**src/rtl/vx_ram_pkg.sv**
```systemverilog
// Shared definitions for the single-port RAM controller: FSM state encodings
// and the read-credit rule that keeps the 2-entry response FIFO from overflowing.
package vx_ram_pkg;

  localparam logic [0:0] ST_INIT = 1'b0;
  localparam logic [0:0] ST_RUN  = 1'b1;

  // A read may issue if fewer than two responses are outstanding, or if one
  // leaves the FIFO in the same cycle.
  function automatic logic read_credit(input logic [1:0] fifo_count,
                                       input logic       pending,
                                       input logic       pop);
    logic [1:0] occ;
    occ = fifo_count + {1'b0, pending};
    return (occ < 2'd2) || pop;
  endfunction

endpackage

```
**src/rtl/vx_rsp_fifo2.sv**
```systemverilog
// Two-entry first-word-fall-through FIFO for read responses; head_data is
// valid whenever empty is low. Storage is not reset, only pointers and count.
module vx_rsp_fifo2 #(
  parameter int WIDTH = 40
) (
  input  logic             clk,
  input  logic             reset,
  input  logic             push,
  input  logic             pop,
  input  logic [WIDTH-1:0] push_data,
  output logic [WIDTH-1:0] head_data,
  output logic             full,
  output logic             empty,
  output logic [1:0]       count
);

  logic [WIDTH-1:0] mem [2];
  logic             wr_ptr;
  logic             rd_ptr;
  logic             do_push;
  logic             do_pop;

  assign full      = (count == 2'd2);
  assign empty     = (count == 2'd0);
  assign do_pop    = pop & ~empty;
  assign do_push   = push & (~full | do_pop);
  assign head_data = mem[rd_ptr];

  always_ff @(posedge clk or posedge reset) begin
    if (reset) begin
      wr_ptr <= 1'b0;
      rd_ptr <= 1'b0;
      count  <= 2'd0;
    end else begin
      if (do_push) wr_ptr <= ~wr_ptr;
      if (do_pop)  rd_ptr <= ~rd_ptr;
      case ({do_push, do_pop})
        2'b10:   count <= count + 2'd1;
        2'b01:   count <= count - 2'd1;
        default: count <= count;
      endcase
    end
  end

  always_ff @(posedge clk) begin
    if (do_push) mem[wr_ptr] <= push_data;
  end

endmodule

```
**src/rtl/vx_sp_ram_ctrl.sv**
```systemverilog
// Requester-side controller for a single-port RAM with 1-cycle registered read:
// post-reset clear sweep, in-order tagged read responses, credit-checked buffering.
module vx_sp_ram_ctrl
  import vx_ram_pkg::*;
#(
  parameter int                 DATAW       = 32,
  parameter int                 SIZE        = 256,
  parameter int                 WRENW       = 4,
  parameter int                 TAGW        = 8,
  parameter bit                 INIT_ENABLE = 1'b1,
  parameter logic [DATAW-1:0]   INIT_VALUE  = '0,
  parameter int                 ADDRW       = $clog2(SIZE)
) (
  input  logic             clk,
  input  logic             reset,
  input  logic             req_valid,
  input  logic             req_rw,
  input  logic [ADDRW-1:0] req_addr,
  input  logic [WRENW-1:0] req_wren,
  input  logic [DATAW-1:0] req_data,
  input  logic [TAGW-1:0]  req_tag,
  output logic             req_ready,
  output logic             rsp_valid,
  output logic [DATAW-1:0] rsp_data,
  output logic [TAGW-1:0]  rsp_tag,
  input  logic             rsp_ready,
  output logic             init_done,
  output logic             ram_reset,
  output logic             ram_read,
  output logic             ram_write,
  output logic [WRENW-1:0] ram_wren,
  output logic [ADDRW-1:0] ram_addr,
  output logic [DATAW-1:0] ram_wdata,
  input  logic [DATAW-1:0] ram_rdata
);

  typedef struct packed {
    logic [TAGW-1:0]  tag;
    logic [DATAW-1:0] data;
  } rsp_t;

  localparam logic [ADDRW-1:0] LAST_ADDR = ADDRW'(SIZE - 1);

  logic [0:0]       state;
  logic [ADDRW-1:0] init_cnt;
  logic             pending_p1;
  logic [TAGW-1:0]  tag_p1;
  rsp_t             push_rsp;
  rsp_t             head_rsp;
  logic [1:0]       fifo_count;
  logic             fifo_full;
  logic             fifo_empty;
  logic             running;
  logic             rsp_pop;
  logic             rd_ready;
  logic             fire;

  assign ram_reset = reset;
  // Gate on reset so nothing is accepted or issued while reset is held.
  assign running   = (state == ST_RUN) & ~reset;
  assign rsp_valid = ~fifo_empty;
  assign rsp_data  = head_rsp.data;
  assign rsp_tag   = head_rsp.tag;
  assign rsp_pop   = rsp_valid & rsp_ready;
  assign rd_ready  = running & read_credit(fifo_count, pending_p1, rsp_pop);
  assign req_ready = req_rw ? running : rd_ready;
  assign fire      = req_valid & req_ready;

  always_ff @(posedge clk or posedge reset) begin
    if (reset) begin
      state     <= INIT_ENABLE ? ST_INIT : ST_RUN;
      init_cnt  <= '0;
      init_done <= 1'b0;
    end else begin
      case (state)
        ST_INIT: begin
          init_cnt <= init_cnt + ADDRW'(1);
          if (init_cnt == LAST_ADDR) begin
            state     <= ST_RUN;
            init_done <= 1'b1;
          end
        end
        default: init_done <= 1'b1;
      endcase
    end
  end

  always_comb begin
    ram_read  = 1'b0;
    ram_write = 1'b0;
    ram_wren  = req_wren;
    ram_addr  = req_addr;
    ram_wdata = req_data;
    if (state == ST_INIT) begin
      ram_write = ~reset;
      ram_wren  = '1;
      ram_addr  = init_cnt;
      ram_wdata = INIT_VALUE;
    end else if (fire) begin
      ram_write = req_rw;
      ram_read  = ~req_rw;
    end
  end

  // Stage p0 -> p1: read issued to RAM, tag held until rdata is valid
  always_ff @(posedge clk or posedge reset) begin
    if (reset) pending_p1 <= 1'b0;
    else       pending_p1 <= fire & ~req_rw;
  end

  always_ff @(posedge clk) begin
    if (fire & ~req_rw) tag_p1 <= req_tag;
  end

  // Stage p1 -> p2: RAM data paired with its tag enters the response FIFO
  assign push_rsp.tag  = tag_p1;
  assign push_rsp.data = ram_rdata;

  vx_rsp_fifo2 #(
    .WIDTH (TAGW + DATAW)
  ) u_rsp_fifo (
    .clk       (clk),
    .reset     (reset),
    .push      (pending_p1),
    .pop       (rsp_pop),
    .push_data (push_rsp),
    .head_data (head_rsp),
    .full      (fifo_full),
    .empty     (fifo_empty),
    .count     (fifo_count)
  );

  no_overflow: assert property (@(posedge clk) disable iff (reset)
    !(fifo_full && pending_p1 && !rsp_pop));

endmodule

```
**config.mk**
```make
export PLATFORM = asap7
export DESIGN_NAME = vx_sp_ram_ctrl
export DESIGN_NICKNAME = d
export VERILOG_FILES = /design/src/rtl/vx_ram_pkg.sv /design/src/rtl/vx_rsp_fifo2.sv /design/src/rtl/vx_sp_ram_ctrl.sv
export SDC_FILE = /design/constraint.sdc
export NUM_CORES = 1
export LEC_CHECK = 0
export ABC_AREA = 0
export BUFFER_PORTS_ARGS = -buffer_cell BUFx2_ASAP7_75t_R
export CORE_ASPECT_RATIO = 1.5
export CORE_MARGIN = 1.2
export CORE_UTILIZATION = 50
export CORNER = TC
export CTS_CLUSTER_SIZE = 8
export DETAILED_ROUTE_END_ITERATION = 12
export GPL_ROUTABILITY_DRIVEN = 0
export PLACE_DENSITY = 0.79
export SLEW_MARGIN = 20
export SYNTH_ARGS = -nofsm -noshare
export SYNTH_HDL_FRONTEND = slang
export SYNTH_SLANG_ARGS = --single-unit
```
**constraint.sdc**
```tcl
# times in ps, capacitances in fF
create_clock -name clk -period 550 [get_ports clk]
set_clock_uncertainty 15 [all_clocks]
set_input_delay 0 -clock clk [delete_from_list [all_inputs] [get_ports clk]]
set_output_delay 0 -clock clk [all_outputs]
set_load 10 [all_outputs]
```
==> metrics, run 1 <==
crit path capture type=flip-flop; number of port buffers=178; Routed M2 length=598 µm; CTS tree=built; post-route minimum period=405 ps; Max Cap Viol=0; CTS Buf Count=9; CTS Sinks=103; relative slew slack=40.6%; Site Rows=54; Reg clk slew, reported paths=30 ps; RSZ-0062 raised after global routing=no; DRC=0; M3 wire len=880 µm; CP startpoint kind=flip-flop; Initial Util=51.3%; status=finished, final reports clean; R2R Path Start=u_rsp_fifo.count[0]; WL per Instance=1.63 µm; Tot GR Track Use=9.88%; latest clock arrival within the worst-skew pair=67 ps; Worst EP required=591 ps; antenna diode count=0; f_max=2470 MHz; Post-layout nets=1039; Multi-input gate area=34.2 µm²; PD cells=5680 nW/µm²; Worst Setup EP=u_rsp_fifo.mem[0][12]; Worst Setup SP=u_rsp_fifo.count[0]; WL final=1730 µm; Die Span X=12.3 µm; Post-CTS Resized=0; most common cell after layout, fill and taps aside=BUFx2; syn_area_per_cell=0.123 µm²; crit share post-route=73.7%; setup TNS=0 ps; initial DRC count=118; Worst VDD drop=0.00273 V; Vias=6339; setup bufs post-CTS=0; cell area after synthesis=73.4 µm²; final setup fails=0; Min-Delay Path Class=in -> reg; r2r setup slk=145 ps; fillcell total=724; DP HPWL=1160 µm; overall die area=212 µm²; Crit Path Class=reg -> reg; vias per cell=5.96; r2r worst-path depth=5; most frequent cells in the layout=371 x BUFx2, 89 x OA21x2, 88 x INVx1, 88 x DFFHQNx1, 50 x NAND2x1; clock buffer depth=2; WP data arrival=447 ps; worst hold slack=2.04 ps; crit-path max FO=42; gr ovfl total=0; root buffer cell=BUFx4; Die Y-Extent=17.2 µm; pin count of the biggest net entering global routing=60; first-pass GRT wire length=2830 µm; Worst-Margin Slew=190 ps; wire length on M4=157 µm; area delta synth->final=39.9%; ratio of cells with drive above 1 in the final layout=58.5%; register area=31.3 µm²; Pre-Repair DR Iteration Count=4; sequential share of the synthesized area=42.7%; H-tree depth=3; flops & latches, synth=103; Syn Inst Count=595; final hold violations=0; I/O pin total=179; Antenna Nets Post-Route=0; Crit Reg-Reg Endpoint=u_rsp_fifo.mem[0][12]; LEAKAGE=101 nW; hold buffer count at cts=175; Synth cell types=31; Slew Limit Fails=0; core area=143 µm²; vias in the first global route=6348; Synth warnings=1
-- layer usage --
metal  GRT usage, %  vias to the layer above
M7                0                        -
M3             20.8                      341
M4             3.44                      109
M1                -                     2601
M5             3.98                        2
M2             19.8                     3286
M6                0                        0
-- critical path: stages (launching register included) --
cell and delay, ps:
DFFASRHQNx1 99, INVx1 20, OA31x2 76, NAND2x2 112, AO21x2 46, BUFx2 19
-- flip-flops by register name, indices dropped and copies added, names as in the netlist, 2 cells and up --
register / count
tag_p1: 8
init_cnt: 8
u_rsp_fifo.mem: 80
u_rsp_fifo.count: 2
-- Yosys cell counts (all sizes together) --
library cell | instances | area share (%)
INV | 91 | 5.5
OA21 | 89 | 12
DFFHQN | 88 | 35
NAND2 | 51 | 6.2
BUF | 47 | 5.3
OR3 | 46 | 5.5
AO21 | 43 | 5.5
AND3 | 42 | 5.0
AND2 | 35 | 4.2
DFFASRHQN | 15 | 7.7
OAI21 | 10 | 1.6
AOI21 | 8 | 1.3
OR2 | 6 | 0.71
NOR2 | 5 | 0.68
XNOR2 | 5 | 1.1
OR4 | 4 | 0.58
XOR2 | 4 | 0.87
AND4 | 1 | 0.14
AO31 | 1 | 0.32
OA211 | 1 | 0.16
OA31 | 1 | 0.30
OR5 | 1 | 0.16
TIEHI | 1 | 0.060
-- kinds of logic after synthesis --
logic type | after synthesis | synth area share (%)
compound gates | 153 | 21.5
xor+xnor | 9 | 1.97
buf+inv | 138 | 10.7
flops | 103 | 42.7
other cells | 1 | 0.0596
simple gates | 191 | 23.1
-- through the flow --
step	worst slack [ps]	utilization, %	std cells	total power [mW]	cell area (µm²)
global route	128	71.7	1063	0.598	103
detailed placement	162	60.6	854	0.458	86.8
floorplan	292	-	609	0.410	74.1
global placement	170	60.6	854	0.457	86.8
finish	145	71.7	1063	0.584	103
CTS	146	70.8	1045	0.584	101
-- power by group --
part / leakage, nW / total, mW / internal, mW / switching [mW]
clock: 1.92 / 0.119 / 0.0417 / 0.0775
sequential: 22.0 / 0.217 / 0.215 / 0.00235
combinational: 76.7 / 0.247 / 0.0863 / 0.161
-- how the worst min path moves through the flow --
stage                           from             endpoint  slack, ps  depth (start not counted)
after floorplan                reset          init_cnt[0]         -4                          1
after global placement    req_tag[2]            tag_p1[2]         13                          2
after detailed placement  req_tag[2]            tag_p1[2]         13                          2
after global routing      req_tag[3]            tag_p1[3]          1                          6
final                      req_valid           pending_p1          2                          5
after CTS                  rsp_ready  u_rsp_fifo.count[1]        -33                          3
-- area by class of cell --
class,count,area share [%]
tie,15,0.639
multi-input combinational,353,33.2
timing repair buffer,377,26.8
clock buffer,11,1.12
sequential,103,30.5
tap,108,3.07
clock inverter,5,0.667
inverter,91,3.92
Note: power is estimated with default switching activity, not from simulation.
==> run 2, diff against run 1 <==
CORE_UTILIZATION = 48   (was 50)
clock period = 338 ps   (was 550 ps; I/O delays follow)
==> run 2 against run 1 <==
Net effect: critical path depth down 1; die area up 3.5%; non-clock buffer count up 5; sequential share of layout area down 0.26 points; routed wire length up 1.8%; register-to-register slack worse by 110 ps; cell count up 0.56%; critical path type is now reg -> out; critical endpoint is now ram_read; largest cell class unchanged.
==> metrics, run 2 (synthesized netlist as in run 1, its figures left out) <==
Worst Setup SP=state; max reg flops=80 (unchanged); total chip power=0.948 mW (+63%); initial DRC count=252 (+110%); cells along the critical path=BUFx3 > OR4x2 > NOR2x2 > BUFx2; Reg clk slew, reported paths=30 ps (about the same); Post-layout nets=1044 (+0.48%); Most flops, register=u_rsp_fifo.mem; worst hold slack=6.14 ps (+4.10 ps); DRC=0 (unchanged); first-pass GRT wire length=2850 µm (+0.88%); Vias=6447 (+1.7%); setup TNS=0 ps (unchanged); vias per cell=6.03 (+1.1%); final hold violations=0 (unchanged); number of port buffers=178 (unchanged); relative slew slack=60.2% (+20 points); Worst VDD drop=0.00428 V (+57%); crit-path max cell delay=68 ps (-44 ps); WL final=1760 µm (+1.8%); crit-path max FO=10 (-76%); Max Cap Viol=0 (unchanged); crit path capture type=output port; crit path max-delay cell type=DFFASRHQNx1; Worst Setup EP=ram_read; core area=149 µm² (+4.1%); most common cell after layout, fill and taps aside=BUFx2; r2r setup slk=31 ps (-114 ps); Min-Delay Path Class=in -> reg; final core utilization=69.5% (-2.2 points); latest clock arrival within the worst-skew pair=66 ps (about the same); Crit Path Class=reg -> out; PD cells=9150 nW/µm² (+61%); WP data arrival=308 ps (-139 ps); H-tree depth=3 (unchanged); CTS Sinks=103 (unchanged); WL per Instance=1.65 µm (+1.2%); Initial Util=49.2% (-2.0 points); Slew Limit Fails=0 (unchanged); gr ovfl total=0 (unchanged); I/O pin total=179 (unchanged); area delta synth->final=41.1%; CTS Buf Count=9 (unchanged); r2r worst-path depth=8 (+3); overall die area=219 µm² (+3.5%); final setup fails=0 (unchanged); root buffer cell=BUFx4; f_max=3100 MHz; pin count of the biggest net entering global routing=50 (-17%); top flop regs=u_rsp_fifo.mem x80, init_cnt x8, tag_p1 x8; Antenna Nets Post-Route=0 (unchanged); Die Span X=12.5 µm (+1.7%); CP startpoint kind=flip-flop; crit share post-route=95.4%; CTS tree=built; ratio of cells with drive above 1 in the final layout=58.9% (+0.38 points); RSZ-0062 raised after global routing=no; R2R Path Start=pending_p1; clock buffer depth=2 (unchanged); status=finished, final reports clean; vias in the first global route=6473 (+2.0%); Tot GR Track Use=9.82% (-0.060 points); most frequent cells in the layout=364 x BUFx2, 89 x OA21x2, 88 x INVx1, 88 x DFFHQNx1, 50 x NAND2x1; Die Y-Extent=17.5 µm (+1.8%); Crit Reg-Reg Endpoint=u_rsp_fifo.mem[0][20]; Site Rows=55 (+1.9%); LEAKAGE=103 nW (+2.5%); Worst-Margin Slew=127 ps (-62.9 ps); post-route minimum period=323 ps; antenna diode count=0 (unchanged); Worst EP required=323 ps (-268 ps); DP HPWL=1160 µm (-0.15%); Pre-Repair DR Iteration Count=4 (unchanged)
## run 2: changes by cell type in the layout (fill, tap and decap cells not counted), sizes merged
cell,previous run,this run
INV,95,94
BUF,388,393
## run 2: report_power, final
group | switching (mW) | internal, mW | leakage, nW
Sequential | 0.00418 | 0.350 | 22.0
Combinational | 0.262 | 0.141 | 79.3
Clock | 0.120 | 0.0720 | 1.89
## run 2: worst min-delay path by stage
stage / cells past startpoint / slack (ps) / to / start
2_1_floorplan: 1 / -4 / init_cnt[0] / reset
3_3_place_gp: 2 / 13 / tag_p1[5] / req_tag[5]
3_5_place_dp: 2 / 13 / tag_p1[6] / req_tag[6]
4_1_cts: 5 / -13 / tag_p1[1] / req_tag[1]
5_1_grt: 6 / 3 / tag_p1[1] / req_tag[1]
6_report: 6 / 6 / tag_p1[4] / req_tag[4]
## run 2: layout make-up
class	instances	area (µm²)
fillers	758	45.5
multi-input cells	353	34.2
flip-flops and latches	103	31.3
repair buffers	382	28.4
inverters	91	4.02
well taps	110	3.21
clock buffers	11	1.24
tie cells	15	0.656
clock inverters	4	0.539
## run 2: through the flow
| stage | setup slack [ps] | instances | instance area [µm²] |
|---|---|---|---|
| 2_1_floorplan | 80.4 | 609 | 74.1 |
| 3_3_place_gp | 50.3 | 862 | 87.7 |
| 3_5_place_dp | 47.8 | 862 | 87.7 |
| 4_1_cts | 1.87 | 1060 | 103 |
| 5_1_grt | 0.531 | 1069 | 104 |
| 6_report | 15.4 | 1069 | 104 |
## run 2: per-layer routing
metal	part of all wire (%)	global-route usage (%)	wire (µm)
M2	33	19.0	577
M3	50	21.1	887
M4	12	4.00	203
M5	5.1	3.58	90
M6	0	0	0
M7	0	0	0
## run 2: repair_timing
item	in CTS	in global routing
pin swaps	0	0
setup buffers	6	0
hold endpoints to repair	91	9
resized for setup	1	2
hold buffers	177	9
endpoints found under the setup margin	2	21
## run 2: critical path, delay by kind of cell, from the launching register on
kind,cells,cell delay [ps]
AND/OR/NAND/NOR,2,92
buffers and inverters,2,79
flip-flops,1,68
==> run 3, diff against run 2 <==
CELL_PAD_IN_SITES_DETAIL_PLACEMENT = 1   (was not set)
CELL_PAD_IN_SITES_GLOBAL_PLACEMENT = 1   (was not set)
CORE_UTILIZATION = 36   (was 48)
PLACE_DENSITY = not set   (was 0.79)
PLACE_DENSITY_LB_ADDON = 0.1   (was not set)
==> run 3 against run 2 <==
Net effect: hold slack got worse by 1.5 ps; routed wire length increased by 11%; first-iteration DRC count decreased by 64%; clock-buffer cell count increased by 3; maximum frequency decreased by 0.93%; largest power group unchanged.
==> metrics, run 3 (synthesized netlist as in run 1, its figures left out) <==
status=finished, final reports clean; I/O pin total=179 (unchanged); RSZ-0062 raised after global routing=no; DRC=0 (unchanged); worst hold slack=4.59 ps (-1.55 ps); relative slew slack=51.4% (-8.8 points); vias in the first global route=6695 (+3.4%); area delta synth->final=44.1%; Die Y-Extent=19.9 µm (+13%); Comb pwr share=39.8% (-2.7 points); final setup fails=0 (unchanged); Post-layout nets=1060 (+1.5%); WL per Instance=1.77 µm (+7.7%); f_max=3070 MHz (-0.93%); number of port buffers=178 (unchanged); core area=201 µm² (+35%); Sw Ratio=38.6% (-2.0 points); Pre-Repair DR Iteration Count=4 (unchanged); crit-path max FO=10 (unchanged); total chip power=1.02 mW (+7.0%); initial DRC count=91 (-64%); Crit Path Class=reg -> out; final hold violations=0 (unchanged); Worst VDD drop=0.00281 V (-34%); top flop regs=u_rsp_fifo.mem x80, init_cnt x8, tag_p1 x8; latest clock arrival within the worst-skew pair=68 ps (+2 ps); final core utilization=52.8% (-17 points); Final Instance Area=106 µm² (+2.1%); CTS tree=built; post-route minimum period=326 ps (+3.01 ps); most common cell after layout, fill and taps aside=BUFx2; ratio of cells with drive above 1 in the final layout=59.6% (+0.72 points); Tot GR Track Use=8.56% (-1.3 points); Area after DPL=88.4 µm² (+0.90%); clock buffer depth=2 (unchanged); Min-Delay Path Class=in -> reg; setup TNS=0 ps (unchanged); most frequent cells in the layout=380 x BUFx2, 89 x OA21x2, 88 x INVx1, 88 x DFFHQNx1, 50 x NAND2x1; LEAKAGE=106 nW (+3.1%); internal power=0.623 mW (+11%); Site Rows=64 (+16%); max reg flops=80 (unchanged); vias per cell=5.85 (-2.9%); WP data arrival=311 ps (+3 ps); Max Cap Viol=0 (unchanged); antenna diode count=0 (unchanged); Most flops, register=u_rsp_fifo.mem; Antenna Nets Post-Route=0 (unchanged); crit share post-route=96.3% (+0.89 points); root buffer cell=BUFx4; CP startpoint kind=flip-flop; pin count of the biggest net entering global routing=52 (+4.0%); Clk pwr share=25.3% (+5.1 points); Worst-Margin Slew=156 ps (+28.3 ps); CTS Buf Count=9 (unchanged); Worst EP required=323 ps (about the same); Reg clk slew, reported paths=29 ps (about the same); DP HPWL=1300 µm (+12%); H-tree depth=3 (unchanged); crit path capture type=output port; Net Sw Power=0.392 mW (+1.7%); Die Span X=14.1 µm (+12%); PD cells=9590 nW/µm² (+4.8%); WL final=1960 µm (+11%); overall die area=280 µm² (+28%); gr ovfl total=0 (unchanged); Initial Util=36.6% (-13 points); first-pass GRT wire length=3110 µm (+8.9%); CTS Sinks=103 (unchanged); Vias=6462 (+0.23%); Slew Limit Fails=0 (unchanged); sequential share of power=34.9% (-2.4 points)
run 3: final timing paths:
path,startpoint,end,slack [ps],cells past startpoint
max,state,ram_read,12,4
min,req_tag[6],tag_p1[6],5,6
max reg2reg,pending_p1,u_rsp_fifo.mem[0][19],40,8
min reg2reg,u_rsp_fifo.mem[0][39],u_rsp_fifo.mem[0][39],38,1
max in group asynchronous,reset,init_cnt[1],261,7
min in group asynchronous,reset,pending_p1,19,7
run 3: area by class of cell:
| cell class | instances | area [µm²] |
|---|---|---|
| Clock buffer | 14 | 2.23 |
| Clock inverter | 2 | 0.146 |
| Fill cell | 1570 | 94.8 |
| Inverter | 91 | 4.04 |
| Multi-Input combinational cell | 353 | 34.2 |
| Sequential cell | 103 | 31.3 |
| Tap cell | 128 | 3.73 |
| Tie cell | 15 | 0.656 |
| Timing Repair Buffer | 398 | 29.5 |
run 3: worst max-delay path, stage by stage (launching register included):
cell and delay (ps):
DFFASRHQNx1 75, BUFx3 36, OR4x2 60, NOR2x2 31, BUFx3 38
run 3: per-stage QoR:
| stage | setup WS [ps] | cells |
|---|---|---|
| 4_1_cts | 0.656 | 1082 |
| 5_1_grt | 0.538 | 1104 |
| 3_5_place_dp | 62.7 | 883 |
| 2_1_floorplan | 80.4 | 609 |
| 3_3_place_gp | 67.1 | 883 |
| 6_report | 12.4 | 1104 |
run 3: what timing repair did:
| item | in CTS | in global routing |
|---|---|---|
| pin swaps | 0 | 0 |
| resized for setup | 1 | 3 |
| hold endpoints to repair | 99 | 22 |
| setup endpoints to repair | 2 | 6 |
| setup buffers | 2 | 0 |
| hold buffers | 181 | 22 |
run 3: metal layers:
layer	global-route usage, %	vias up	wire length, µm
M1	-	2643	-
M2	16.4	3380	708
M3	18.5	333	968
M4	3.80	102	179
M5	2.90	2	95
M6	0	2	0
M7	0	-	4
run 3: power groups by stage:
stage               Combinational [mW]  Clock (mW)  Sequential (mW)
floorplan                        0.301           0            0.367
global placement                 0.378           0            0.368
detailed placement               0.380           0            0.368
CTS                              0.403       0.260            0.354
global route                     0.419       0.270            0.354
finish                           0.404       0.257            0.354
